[src/rtl/fetch_sequencer_if.sv]
// Handshake/bus bundle between the fetch sequencer and its controller.
interface fetch_sequencer_if #(
  parameter int PC_W = 8
);
  logic            start_i;
  logic [PC_W-1:0] start_addr_i;
  logic            halt_i;
  logic            stall_i;
  logic            jump_i;
  logic            jump_rel_i;
  logic [PC_W-1:0] target_i;
  logic            call_i;
  logic            ret_i;
  logic [PC_W-1:0] pc_o;
  logic            valid_o;
  logic            halted_o;
  logic            stack_empty_o;
  logic            stack_full_o;
  logic            err_o;

  modport master (
    output start_i, start_addr_i, halt_i, stall_i, jump_i, jump_rel_i,
           target_i, call_i, ret_i,
    input  pc_o, valid_o, halted_o, stack_empty_o, stack_full_o, err_o
  );

  modport slave (
    input  start_i, start_addr_i, halt_i, stall_i, jump_i, jump_rel_i,
           target_i, call_i, ret_i,
    output pc_o, valid_o, halted_o, stack_empty_o, stack_full_o, err_o
  );
endinterface

[src/rtl/fetch_sequencer.sv]
// Program-counter sequencer (IDLE/RUN/HALT) with optional return-address stack.
// Stack, call/return and the stack flags are built only when FETCH_RET_STACK_EN is defined.
module fetch_sequencer #(
  parameter int PC_W        = 8,
  parameter int STACK_DEPTH = 4
) (
  input  logic               clk,
  input  logic               rst_i,
  fetch_sequencer_if.slave   bus
);

  typedef enum logic [1:0] {IDLE, RUN, HALT} state_t;

  state_t          state_q, state_d;
  logic [PC_W-1:0] pc_q, pc_d;
  logic            valid_q, valid_d;
  logic [PC_W-1:0] pc_inc;

  assign pc_inc = pc_q + PC_W'(1);

`ifdef FETCH_RET_STACK_EN
  localparam int SP_W  = $clog2(STACK_DEPTH + 1);
  localparam int IDX_W = (STACK_DEPTH > 1) ? $clog2(STACK_DEPTH) : 1;
  localparam logic [SP_W-1:0] FULL_CNT = SP_W'(STACK_DEPTH);

  logic [PC_W-1:0]  stack_mem [STACK_DEPTH];
  logic [SP_W-1:0]  sp_q, sp_d, sp_dec;
  logic [IDX_W-1:0] push_idx, top_idx;
  logic             err_q, err_d;
  logic             empty_q, full_q;
  logic             push;

  assign sp_dec   = sp_q - SP_W'(1);
  assign push_idx = sp_q[IDX_W-1:0];
  assign top_idx  = sp_dec[IDX_W-1:0];
`else
  logic unused_ret;
  assign unused_ret = bus.ret_i;
`endif

  always_comb begin
    state_d = state_q;
    pc_d    = pc_q;
    valid_d = valid_q;
`ifdef FETCH_RET_STACK_EN
    sp_d    = sp_q;
    err_d   = err_q;
    push    = 1'b0;
`endif
    if (bus.start_i) begin
      state_d = RUN;
      pc_d    = bus.start_addr_i;
      valid_d = 1'b1;
`ifdef FETCH_RET_STACK_EN
      sp_d    = '0;
      err_d   = 1'b0;
`endif
    end else if (state_q == RUN) begin
      if (bus.halt_i) begin
        state_d = HALT;
        valid_d = 1'b0;
      end else if (bus.stall_i) begin
        valid_d = 1'b0;
      end else begin
        valid_d = 1'b1;
`ifdef FETCH_RET_STACK_EN
        if (bus.ret_i) begin
          // Popping an empty stack falls back to sequential fetch.
          if (sp_q == '0) begin
            pc_d  = pc_inc;
            err_d = 1'b1;
          end else begin
            pc_d = stack_mem[top_idx];
            sp_d = sp_dec;
          end
        end else if (bus.call_i) begin
          pc_d = bus.target_i;
          if (sp_q == FULL_CNT) begin
            err_d = 1'b1;
          end else begin
            push = 1'b1;
            sp_d = sp_q + SP_W'(1);
          end
        end else
`else
        if (bus.call_i) begin
          pc_d = bus.target_i;
        end else
`endif
        if (bus.jump_i) begin
          // Same-width add gives sign-extended offset arithmetic modulo 2^PC_W.
          pc_d = bus.jump_rel_i ? (pc_q + bus.target_i) : bus.target_i;
        end else begin
          pc_d = pc_inc;
        end
      end
    end
  end

  always_ff @(posedge clk or posedge rst_i) begin
    if (rst_i) begin
      state_q <= IDLE;
      pc_q    <= '0;
      valid_q <= 1'b0;
`ifdef FETCH_RET_STACK_EN
      sp_q    <= '0;
      err_q   <= 1'b0;
      empty_q <= 1'b1;
      full_q  <= 1'b0;
`endif
    end else begin
      state_q <= state_d;
      pc_q    <= pc_d;
      valid_q <= valid_d;
`ifdef FETCH_RET_STACK_EN
      sp_q    <= sp_d;
      err_q   <= err_d;
      empty_q <= (sp_d == '0);
      full_q  <= (sp_d == FULL_CNT);
`endif
    end
  end

`ifdef FETCH_RET_STACK_EN
  // Contents are don't-care once sp is reset, so the storage carries no reset.
  always_ff @(posedge clk) begin
    if (push) begin
      stack_mem[push_idx] <= pc_inc;
    end
  end

  assign bus.stack_empty_o = empty_q;
  assign bus.stack_full_o  = full_q;
  assign bus.err_o         = err_q;
`else
  assign bus.stack_empty_o = 1'b1;
  assign bus.stack_full_o  = 1'b0;
  assign bus.err_o         = 1'b0;
`endif

  assign bus.pc_o     = pc_q;
  assign bus.valid_o  = valid_q;
  assign bus.halted_o = (state_q == HALT);

endmodule
[src/flat_wrapper.sv]
// flat-port wrapper written by rule: the top's interface ports become plain ports
module fetch_sequencer_flat 
#(
  parameter int PC_W        = 8,
  parameter int STACK_DEPTH = 4
)
  (clk, rst_i, bus_start_i, bus_start_addr_i, bus_halt_i, bus_stall_i, bus_jump_i, bus_jump_rel_i, bus_target_i, bus_call_i, bus_ret_i, bus_pc_o, bus_valid_o, bus_halted_o, bus_stack_empty_o, bus_stack_full_o, bus_err_o);
  fetch_sequencer_if #(.PC_W(PC_W)) bus_i ();
  input  logic clk;
  input  logic rst_i;
  input wire logic [$bits(bus_i.start_i)-1:0] bus_start_i;
  input wire logic [$bits(bus_i.start_addr_i)-1:0] bus_start_addr_i;
  input wire logic [$bits(bus_i.halt_i)-1:0] bus_halt_i;
  input wire logic [$bits(bus_i.stall_i)-1:0] bus_stall_i;
  input wire logic [$bits(bus_i.jump_i)-1:0] bus_jump_i;
  input wire logic [$bits(bus_i.jump_rel_i)-1:0] bus_jump_rel_i;
  input wire logic [$bits(bus_i.target_i)-1:0] bus_target_i;
  input wire logic [$bits(bus_i.call_i)-1:0] bus_call_i;
  input wire logic [$bits(bus_i.ret_i)-1:0] bus_ret_i;
  output wire logic [$bits(bus_i.pc_o)-1:0] bus_pc_o;
  output wire logic [$bits(bus_i.valid_o)-1:0] bus_valid_o;
  output wire logic [$bits(bus_i.halted_o)-1:0] bus_halted_o;
  output wire logic [$bits(bus_i.stack_empty_o)-1:0] bus_stack_empty_o;
  output wire logic [$bits(bus_i.stack_full_o)-1:0] bus_stack_full_o;
  output wire logic [$bits(bus_i.err_o)-1:0] bus_err_o;
  assign bus_i.start_i = bus_start_i;
  assign bus_i.start_addr_i = bus_start_addr_i;
  assign bus_i.halt_i = bus_halt_i;
  assign bus_i.stall_i = bus_stall_i;
  assign bus_i.jump_i = bus_jump_i;
  assign bus_i.jump_rel_i = bus_jump_rel_i;
  assign bus_i.target_i = bus_target_i;
  assign bus_i.call_i = bus_call_i;
  assign bus_i.ret_i = bus_ret_i;
  assign bus_pc_o = bus_i.pc_o;
  assign bus_valid_o = bus_i.valid_o;
  assign bus_halted_o = bus_i.halted_o;
  assign bus_stack_empty_o = bus_i.stack_empty_o;
  assign bus_stack_full_o = bus_i.stack_full_o;
  assign bus_err_o = bus_i.err_o;
  fetch_sequencer #(.PC_W(PC_W), .STACK_DEPTH(STACK_DEPTH)) u_core (.clk(clk), .rst_i(rst_i), .bus(bus_i));
endmodule
[config.mk]
export PLATFORM = ihp-sg13g2
export DESIGN_NAME = fetch_sequencer_flat
export DESIGN_NICKNAME = d
export VERILOG_FILES = /design/src/rtl/fetch_sequencer_if.sv /design/src/rtl/fetch_sequencer.sv /design/src/flat_wrapper.sv
export SDC_FILE = /design/constraint.sdc
export NUM_CORES = 1
export LEC_CHECK = 0
export ABC_AREA = 0
export BUFFER_PORTS_ARGS = -buffer_cell sg13g2_buf_2
export CAP_MARGIN = 0
export CORE_MARGIN = 25
export CORE_UTILIZATION = 50
export CTS_BUF_LIST = sg13g2_buf_16
export CTS_CLUSTER_DIAMETER = 60
export DETAILED_ROUTE_END_ITERATION = 10
export HOLD_SLACK_MARGIN = 0.06
export PLACE_DENSITY = 0.75
export SLEW_MARGIN = 20
export SYNTH_ARGS = -nofsm -noshare
export SYNTH_HDL_FRONTEND = slang
export SYNTH_SLANG_ARGS = --single-unit
[constraint.sdc]
create_clock -name clk -period 3.05 [get_ports clk]
set_input_delay 0.305 -clock clk [delete_from_list [all_inputs] [get_ports clk]]
set_output_delay 0.305 -clock clk [all_outputs]
set_load 0.005 [all_outputs]
==> flow_summary.yaml, run 1 <==
routing:
  first_pass_iters: 4
  via_count: 1553
  avgViaCountPerCell: 6.72
  drt_iter0_markers: 167
  wl_microns: 6060
  wl_per_cell_microns: 26.2
  drcViolationCount: 0
  final_antenna_net_count: 0
setup_path:
  worst_r2r_startpoint: "u_core.bus.pc_o[2]"
  crit_type: "reg -> reg"
  startpoint_type: "flop"
  cpMostUsedCell: "a21oi_1"
  worstPathMaxFanout: 6
  critPathBufInv: 1
  crit_start: "u_core.bus.pc_o[2]"
  critPathSlowestCell: "and4_2"
  cp_cell_sequence: "buf_1, and4_2, nand3_1, nor3_1, nand3b_1, a21oi_1, a21oi_1, nor2b_1"
  crit_family: "simple AND/OR/NAND/NOR gates"
  cp.required_ns: 3.04
  cp_slowest_stage_delay_ns: 0.25
  arrival_ns: 1.49
  crit_path_end_kind: "flop"
synthesis:
  synth_cell_types: 30
  synth-seq-cells: 11
  syn_area_sq_mm: 0.00227
  synth_simple_gate_area_share_pct: 34.7
  synth_compound_area_share_pct: 26.9
  synth_top_area_share_pct: 23.7
  syn_inst: 193
  synthXorXnorAreaFrac_pct: 3.20
  synth_comb_area_leader: "simple AND/OR/NAND/NOR gates"
  synth_mux_area_share_pct: 1.60
  yosys_warnings: 1
  synth_area_leader_cell: "dfrbpq_1"
  yosys-top-cells-area: "dfrbpq_1 (24%), o21ai_1 (10%), a21oi_1 (7.2%)"
  ys_seq_area_share_pct: 23.7
  syn_avg_cell_area_sq_um: 11.8
power_and_ir_drop:
  max-vdd-ir-drop_uv: 2120
  p_per_area_mw_per_mm2: 204
  leakage_nw: 115
grt:
  antenna_found_initial: 0
  grt_overflow: 0
  grt_pass1_vias: 1469
  grt_pass1_wl_microns: 9400
  grt.total_usage_pct: 5.93
  grt_start_max_net_pins: 9
final_layout:
  final_cell_count_no_fill: 231
  multi_input_area_sq_mm: 0.00151
  layout_commonest_cell: "buf_2"
  drive_gt1_share_pct: 17.3
  register_area_sq_um: 539
  antenna_cells: 0
  syn2layout_area_growth_pct: 17.3
  num-fill-cells: 242
  layout_common_cells: "buf_2 (33), o21ai_1 (25), nor2_1 (19)"
  final_nets: 257
die:
  initial_core_util_pct: 53.0
  die_w_microns: 117
  num_rows: 17
  die_h_microns: 117
  taps: 0
  boundaryPins: 38
  core-area_sq_mm: 0.00429
  die_area_sq_mm: 0.0138
clock_tree:
  post_cts_resize_count: 0
  ctsHoldBuffers: 0
  cts_tree: "built"
  htreeDepth: 1
  cts_setup_buffers: 0
  cts_buffer_depth: 2
  numCtsBuffers: 3
  clkSinkCount: 11
  clk_latency_ns: 0.12
  root_buffer: "buf_16"
  clk_pin_slew_ns: 0.02
min_path:
  hp-class: "reg -> reg"
  hold_path_startpoint: "u_core.state_q[1]"
sta:
  drv_slew: 0
  min_period_over_period_pct: 49.0
  fmax_mhz: 669
  fin_crit_ns: 1.49
  finClkSkew_ns: 0.000729
  slew_headroom_pct: 81.3
  hold_viol_final: 0
  rsz0062_at_grt: "false"
  tns_ns: 0
  drv_fanout: 0
  worstMarginPinSlew_ns: 0.468
  setup_viol: 0
job:
  cap_violations: 0
run_status:
  status: "finished clean"
place:
  port_buffers: 33
  hpwl_microns: 4780
  dp_cells: 227
  place.gp.congestion: 0.525
-- metrics by stage --
stage	utilization (%)	hold WS, ns	power, mW	setup slack [ns]	instance area (sq um)
after global placement	58.9	0.315	0.346	1.54	2520
after global routing	62.2	0.341	0.567	1.44	2670
after CTS	62.2	0.328	0.544	1.59	2670
final	62.2	0.331	0.545	1.56	2670
after detailed placement	58.9	0.322	0.353	1.50	2520
after floorplan	-	0.299	0.308	1.78	2280
-- path summary, 6_finish.rpt --
kind                       slack (ns)                 end  cells past startpoint
min                              0.33   u_core.state_q[1]                      2
min reg2reg                      0.33   u_core.state_q[1]                      2
min in group asynchronous        0.49  u_core.bus.pc_o[6]                      2
max                              1.56  u_core.bus.pc_o[7]                      8
max reg2reg                      1.56  u_core.bus.pc_o[7]                      8
max in group asynchronous        2.28  u_core.bus.pc_o[1]                      3
-- cell families after synthesis --
kind of cell	Yosys count
simple gates	88
compound gates	60
buf+inv	25
flops	11
xor+xnor	5
mux	2
other cells	2
-- power breakdown --
part | switching [mW] | internal [mW]
Combinational | 0.0778 | 0.0561
Sequential | 0.0136 | 0.209
Clock | 0.0443 | 0.144
Total | 0.136 | 0.409
-- cell usage after synthesis --
master and n:
xor2_1 1, a21oi_1 18, a22oi_1 5, xnor2_1 4, tiehi 1, and4_2 1, buf_8 2, inv_1 14
buf_1 6, or4_1 3, buf_4 3, nor2_1 19, o21ai_1 25, nor2b_1 3, or2_2 1, nor4_1 2
or2_1 3, a21o_1 4, nand3b_1 2, nor4_2 1, dfrbpq_1 11, nand2_1 17, mux2_1 2, nor3_1 15
a221oi_1 8, tielo 1, or3_2 1, nand2b_1 9, and2_1 2, nand3_1 9
-- flip-flops by register name, indices dropped and copies added, names as in the netlist --
| register | flops |
|---|---|
| u_core.bus.valid_o | 1 |
| u_core.state_q | 2 |
| u_core.bus.pc_o | 8 |
-- final cells by class --
class                   count  share of cell area, %
clock buffers               3                   5.11
clock inverters             1                  0.204
inverters                  14                   2.86
multi-input cells         155                   56.6
flip-flops and latches     11                   20.2
tie cells                   3                  0.817
repair buffers             44                   14.2
-- worst min-delay path, stage by stage (launching register included) --
cell and delay, ns:
dfrbpq_1 0.20, a21oi_1 0.06, nor2_1 0.04
-- per-layer routing --
| layer | vias up | GRT usage (%) | routed length [microns] |
|---|---|---|---|
| Metal1 | 768 | - | - |
| Metal2 | 710 | 15.9 | 3240 |
| Metal3 | 75 | 8.54 | 2480 |
| Metal4 | 0 | 0.135 | 346 |
| Metal5 | - | 0 | 0 |
No activity file was read; power rests on OpenSTA's default activity.
==> run 2, diff against run 1 <==
Settings changed: PLACE_DENSITY 0.75 to 0.78.
Clock period 3.05 ns to 1.35 ns, I/O delays scaled along.
==> flow_summary.yaml, run 2 (synthesis gave the netlist of run 1 again) <==
sta:
  fmax_mhz: 764
  min_period_over_period_pct: 96.9
  drv_slew: 0
  drv_fanout: 0
  hold_viol_final: 0
  slew_headroom_pct: 82.5
  tns_ns: 0
  setup_viol: 0
  finClkSkew_ns: 0.000482
  fin_crit_ns: 1.31
  rsz0062_at_grt: "true"
  worstMarginPinSlew_ns: 0.439
  hold_slack_ns: 0.181
setup_path:
  arrival_ns: 1.31
  crit_type: "reg -> reg"
  startpoint_type: "flop"
  crit_path_end_kind: "flop"
  cp.required_ns: 1.35
  worstPathMaxFanout: 4
die:
  die_area_sq_mm: 0.0138
  die_w_microns: 117
  taps: 0
  die_h_microns: 117
  initial_core_util_pct: 53.0
  core-area_sq_mm: 0.00429
  num_rows: 17
  boundaryPins: 38
clock_tree:
  clk_latency_ns: 0.12
  cts_tree: "built"
  clkSinkCount: 11
  clk_pin_slew_ns: 0.02
  root_buffer: "buf_16"
  cts_buffer_depth: 2
  numCtsBuffers: 3
  ctsHoldBuffers: 0
  htreeDepth: 1
routing:
  wl_microns: 5940
  wl_per_cell_microns: 24.2
  drt_iter0_markers: 189
  final_antenna_net_count: 0
  via_count: 1591
  drcViolationCount: 0
  first_pass_iters: 4
  avgViaCountPerCell: 6.47
job:
  cap_violations: 0
grt:
  grt_pass1_vias: 1469
  grt_start_max_net_pins: 9
  grt_use_metal4_pct: 0
  grt.total_usage_pct: 5.94
  busiest_layer: "Metal2"
  grt_overflow: 0
  grtUsagemetal2_pct: 15.6
  metal3_usage_pct: 8.93
  antenna_found_initial: 0
  grt_pass1_wl_microns: 9420
place:
  place.gp.congestion: 0.506
  hpwl_microns: 4870
  port_buffers: 33
  dp_cells: 240
power_and_ir_drop:
  comb_power_share_pct: 24.9
  finalPower_mw: 1.25
  p_per_area_mw_per_mm2: 451
  power.switching_uw: 317
  p_int_uw: 938
  leakage_nw: 108
  p_sw_share_pct: 25.2
  share_clk_of_total_power_pct: 35.0
  p_seq_share_pct: 40.1
  max-vdd-ir-drop_uv: 6500
final_layout:
  largest_reg_flops: 8
  final_cell_count_no_fill: 246
  final_nets: 272
  drive_gt1_share_pct: 18.7
  syn2layout_area_growth_pct: 22.6
  layout_common_cells: "buf_2 (37), o21ai_1 (25), buf_1 (22)"
  layout_commonest_cell: "buf_2"
  antenna_cells: 0
min_path:
  hp-class: "in -> reg"
run_status:
  status: "finished clean"
## run 2: timing repair
item	4_1_cts	5_1_grt
setup buffers	0	2
resized for setup	0	3
setup endpoints to repair	0	3
## run 2: power by group through the flow
stage	Sequential (mW)	Clock [mW]	Combinational, mW
after CTS	0.501	0.439	0.306
after global routing	0.508	0.448	0.350
final	0.504	0.439	0.312
after floorplan	0.497	0	0.198
after detailed placement	0.504	0	0.303
after global placement	0.501	0	0.293
## run 2: area by class of cell
cell class	count	area, sq um
Multi-Input combinational cell	155	1510
Clock inverter	1	5.44
Tie cell	3	21.8
Inverter	14	76.2
Clock buffer	3	136
Fill cell	236	1500
Sequential cell	11	543
Timing Repair Buffer	59	495
## run 2: through the flow
| step | util (%) | instance area [sq um] | worst slack, ns |
|---|---|---|---|
| after detailed placement | 61.2 | 2620 | 0.0444 |
| after floorplan | - | 2280 | 0.108 |
| final | 65.0 | 2790 | 0.0417 |
| after global routing | 65.0 | 2790 | -0.0878 |
| after CTS | 64.5 | 2770 | 0.0337 |
| after global placement | 61.2 | 2620 | 0.0584 |
## run 2: worst paths after layout
kind | from | to | slack (ns) | depth (start not counted)
min | bus_start_addr_i[2] | u_core.bus.pc_o[2] | 0.18 | 3
max in group asynchronous | rst_i | u_core.bus.pc_o[2] | 0.75 | 3
max reg2reg | u_core.bus.pc_o[1] | u_core.bus.pc_o[6] | 0.04 | 9
max | u_core.bus.pc_o[1] | u_core.bus.pc_o[6] | 0.04 | 9
min in group asynchronous | rst_i | u_core.bus.pc_o[6] | 0.29 | 2
min reg2reg | u_core.state_q[0] | u_core.state_q[1] | 0.33 | 2
## run 2: critical path, stage by stage, from the launching register on
cell and delay [ns]:
dfrbpq_2 0.19, or2_1 0.10, a221oi_1 0.14, buf_2 0.12, a221oi_1 0.05, nor4_2 0.19
buf_1 0.12, o21ai_1 0.09, a21o_1 0.13, nand3_1 0.04
## run 2: layer usage
metal   up-vias  routed length, microns
Metal1      795                       -
Metal2      719                    3100
Metal3       77                    2510
Metal4        0                     328
Metal5        -                       0
==> run 3, diff against run 2 <==
Settings changed: PLACE_DENSITY 0.78 to default, PLACE_DENSITY_LB_ADDON from default to 0.08, SETUP_SLACK_MARGIN from default to 0.5.
==> flow_summary.yaml, run 3 (synthesis gave the netlist of run 1 again) <==
run_status:
  status: "finished clean"
setup_path:
  startpoint_type: "flop"
  worst_r2r_startpoint: "u_core.bus.pc_o[1]"
  crit_path_end_kind: "flop"
  critPathSlowestCell: "nor4_2"
  critPathBufInv: 2
  crit_type: "reg -> reg"
  arrival_ns: 1.31
  cp.required_ns: 1.35
  crit_start: "u_core.bus.pc_o[1]"
  cp_slowest_stage_delay_ns: 0.21
  crit_family: "compound AO/OA/AOI/OAI gates"
  cp_cell_sequence: "or2_1, a221oi_1, buf_2, a221oi_1, nor4_2, buf_1, o21ai_1, a21o_1, nand3_1"
  worstPathMaxFanout: 5
  cpMostUsedCell: "a221oi_1"
sta:
  fin_crit_ns: 1.30
  fmax_mhz: 768
  hold_viol_final: 0
  tns_ns: 0
  slew_headroom_pct: 89.5
  setup_viol: 0
  min_period_over_period_pct: 96.5
  rsz0062_at_grt: "true"
  finClkSkew_ns: 0.000857
  drv_fanout: 0
  drv_slew: 0
  worstMarginPinSlew_ns: 0.262
routing:
  wl_metal3_microns: 2470
  avgViaCountPerCell: 6.31
  wl_microns: 6170
  first_pass_iters: 4
  final_antenna_net_count: 0
  via_count: 1610
  metal2Wirelength_microns: 3390
  wl_per_cell_microns: 24.2
  drcViolationCount: 0
  wl_metal4_microns: 291
  drt_iter0_markers: 225
power_and_ir_drop:
  share_clk_of_total_power_pct: 33.4
  p_sw_share_pct: 25.5
  max-vdd-ir-drop_uv: 4040
  comb_power_share_pct: 27.3
  p_per_area_mw_per_mm2: 433
  p_seq_share_pct: 39.3
  p_int_uw: 962
  power.switching_uw: 330
  leakage_nw: 94.0
die:
  die_w_microns: 117
  boundaryPins: 38
  taps: 0
  initial_core_util_pct: 53.0
  core-area_sq_mm: 0.00429
  num_rows: 17
  die_area_sq_mm: 0.0138
  die_h_microns: 117
final_layout:
  final_cell_count_no_fill: 255
  layout_common_cells: "buf_2 (38), buf_1 (28), o21ai_1 (25)"
  antenna_cells: 0
  final_nets: 281
  largest_reg_flops: 8
  syn2layout_area_growth_pct: 31.3
  layout_commonest_cell: "buf_2"
  drive_gt1_share_pct: 26.7
place:
  hpwl_microns: 4800
  place.gp.congestion: 0.498
  dp_cells: 238
  port_buffers: 33
grt:
  grt_use_metal4_pct: 0
  grt.total_usage_pct: 5.84
  grt_pass1_wl_microns: 9270
  grt_overflow: 0
  antenna_found_initial: 0
  grt_pass1_vias: 1484
  busiest_layer: "Metal2"
  metal3_usage_pct: 8.44
  grtUsagemetal2_pct: 15.8
  grt_start_max_net_pins: 9
clock_tree:
  htreeDepth: 1
  clk_pin_slew_ns: 0.02
  root_buffer: "buf_16"
  clk_latency_ns: 0.12
  numCtsBuffers: 3
  cts_tree: "built"
  cts_buffer_depth: 2
  clkSinkCount: 11
job:
  cap_violations: 0
min_path:
  hold_path_startpoint: "bus_start_addr_i[0]"
  hp-class: "in -> reg"
-- run 3: changes by cell type in the layout (fill, tap and decap cells not counted), moves of 2 or more --
cell and change:
nor2_1 -3, nor3_2 +6, buf_1 +6, dfrbpq_1 -4, nor2_2 +3, buf_8 +2
dfrbpq_2 +4, nor3_1 -6, nor4_2 +2, nor4_1 -2
-- run 3: final timing paths --
kind / endpoint / slack (ns) / depth (start not counted)
min in group asynchronous: u_core.bus.pc_o[3] / 0.30 / 2
worst min register to register: u_core.state_q[1] / 0.31 / 2
worst max register to register: u_core.bus.pc_o[6] / 0.05 / 9
max in group asynchronous: u_core.bus.pc_o[1] / 0.75 / 3
worst max-delay path: u_core.bus.pc_o[6] / 0.05 / 9
worst min-delay path: u_core.bus.pc_o[0] / 0.19 / 3
-- run 3: power by group through the flow --
stage	logic (mW)	clock network [mW]	registers, mW
4_1_cts	0.326	0.437	0.505
3_5_place_dp	0.309	0	0.506
2_1_floorplan	0.204	0	0.502
5_1_grt	0.387	0.450	0.512
3_3_place_gp	0.298	0	0.506
6_report	0.353	0.431	0.508
-- run 3: cell type report --
cell class / instances / area (sq um)
repair buffers: 68 / 595
clock inverters: 1 / 5.44
tie cells: 3 / 21.8
fillers: 250 / 1300
inverters: 14 / 78.0
clock buffers: 3 / 136
multi-input cells: 155 / 1600
flip-flops and latches: 11 / 550
-- run 3: what timing repair did --
| item | in CTS | in global routing |
|---|---|---|
| pin swaps | 7 | 18 |
| hold buffers | 0 | 0 |
| resized for setup | 7 | 11 |
| setup buffers | 7 | 6 |
| endpoints found under the setup margin | 8 | 9 |
-- run 3: metal layers --
layer / vias to the layer above / part of all wire [%]
Metal5: - / 0.34
Metal4: 3 / 4.7
Metal3: 71 / 40
Metal2: 724 / 55
Metal1: 812 / -
-- run 3: metrics by stage --
| stage | setup WS [ns] | area [sq um] | power [mW] | hold WS (ns) | utilization (%) |
|---|---|---|---|---|---|
| floorplan | 0.123 | 2320 | 0.707 | 0.234 | - |
| global placement | 0.0419 | 2650 | 0.804 | 0.306 | 61.7 |
| detailed placement | 0.0311 | 2650 | 0.816 | 0.307 | 61.7 |
| CTS | 0.0551 | 2870 | 1.27 | 0.180 | 67.0 |
| global route | -0.0247 | 2980 | 1.35 | 0.186 | 69.6 |
| finish | 0.0472 | 2980 | 1.29 | 0.186 | 69.6 |
-- run 3: worst reg2reg max path, stage delays in order, from the launching register on --
cell      delay [ns]
dfrbpq_2        0.20
or2_1           0.11
a221oi_1        0.12
buf_2           0.12
a221oi_1        0.05
nor4_2          0.21
buf_1           0.12
o21ai_1         0.08
a21o_1          0.13
nand3_1         0.04
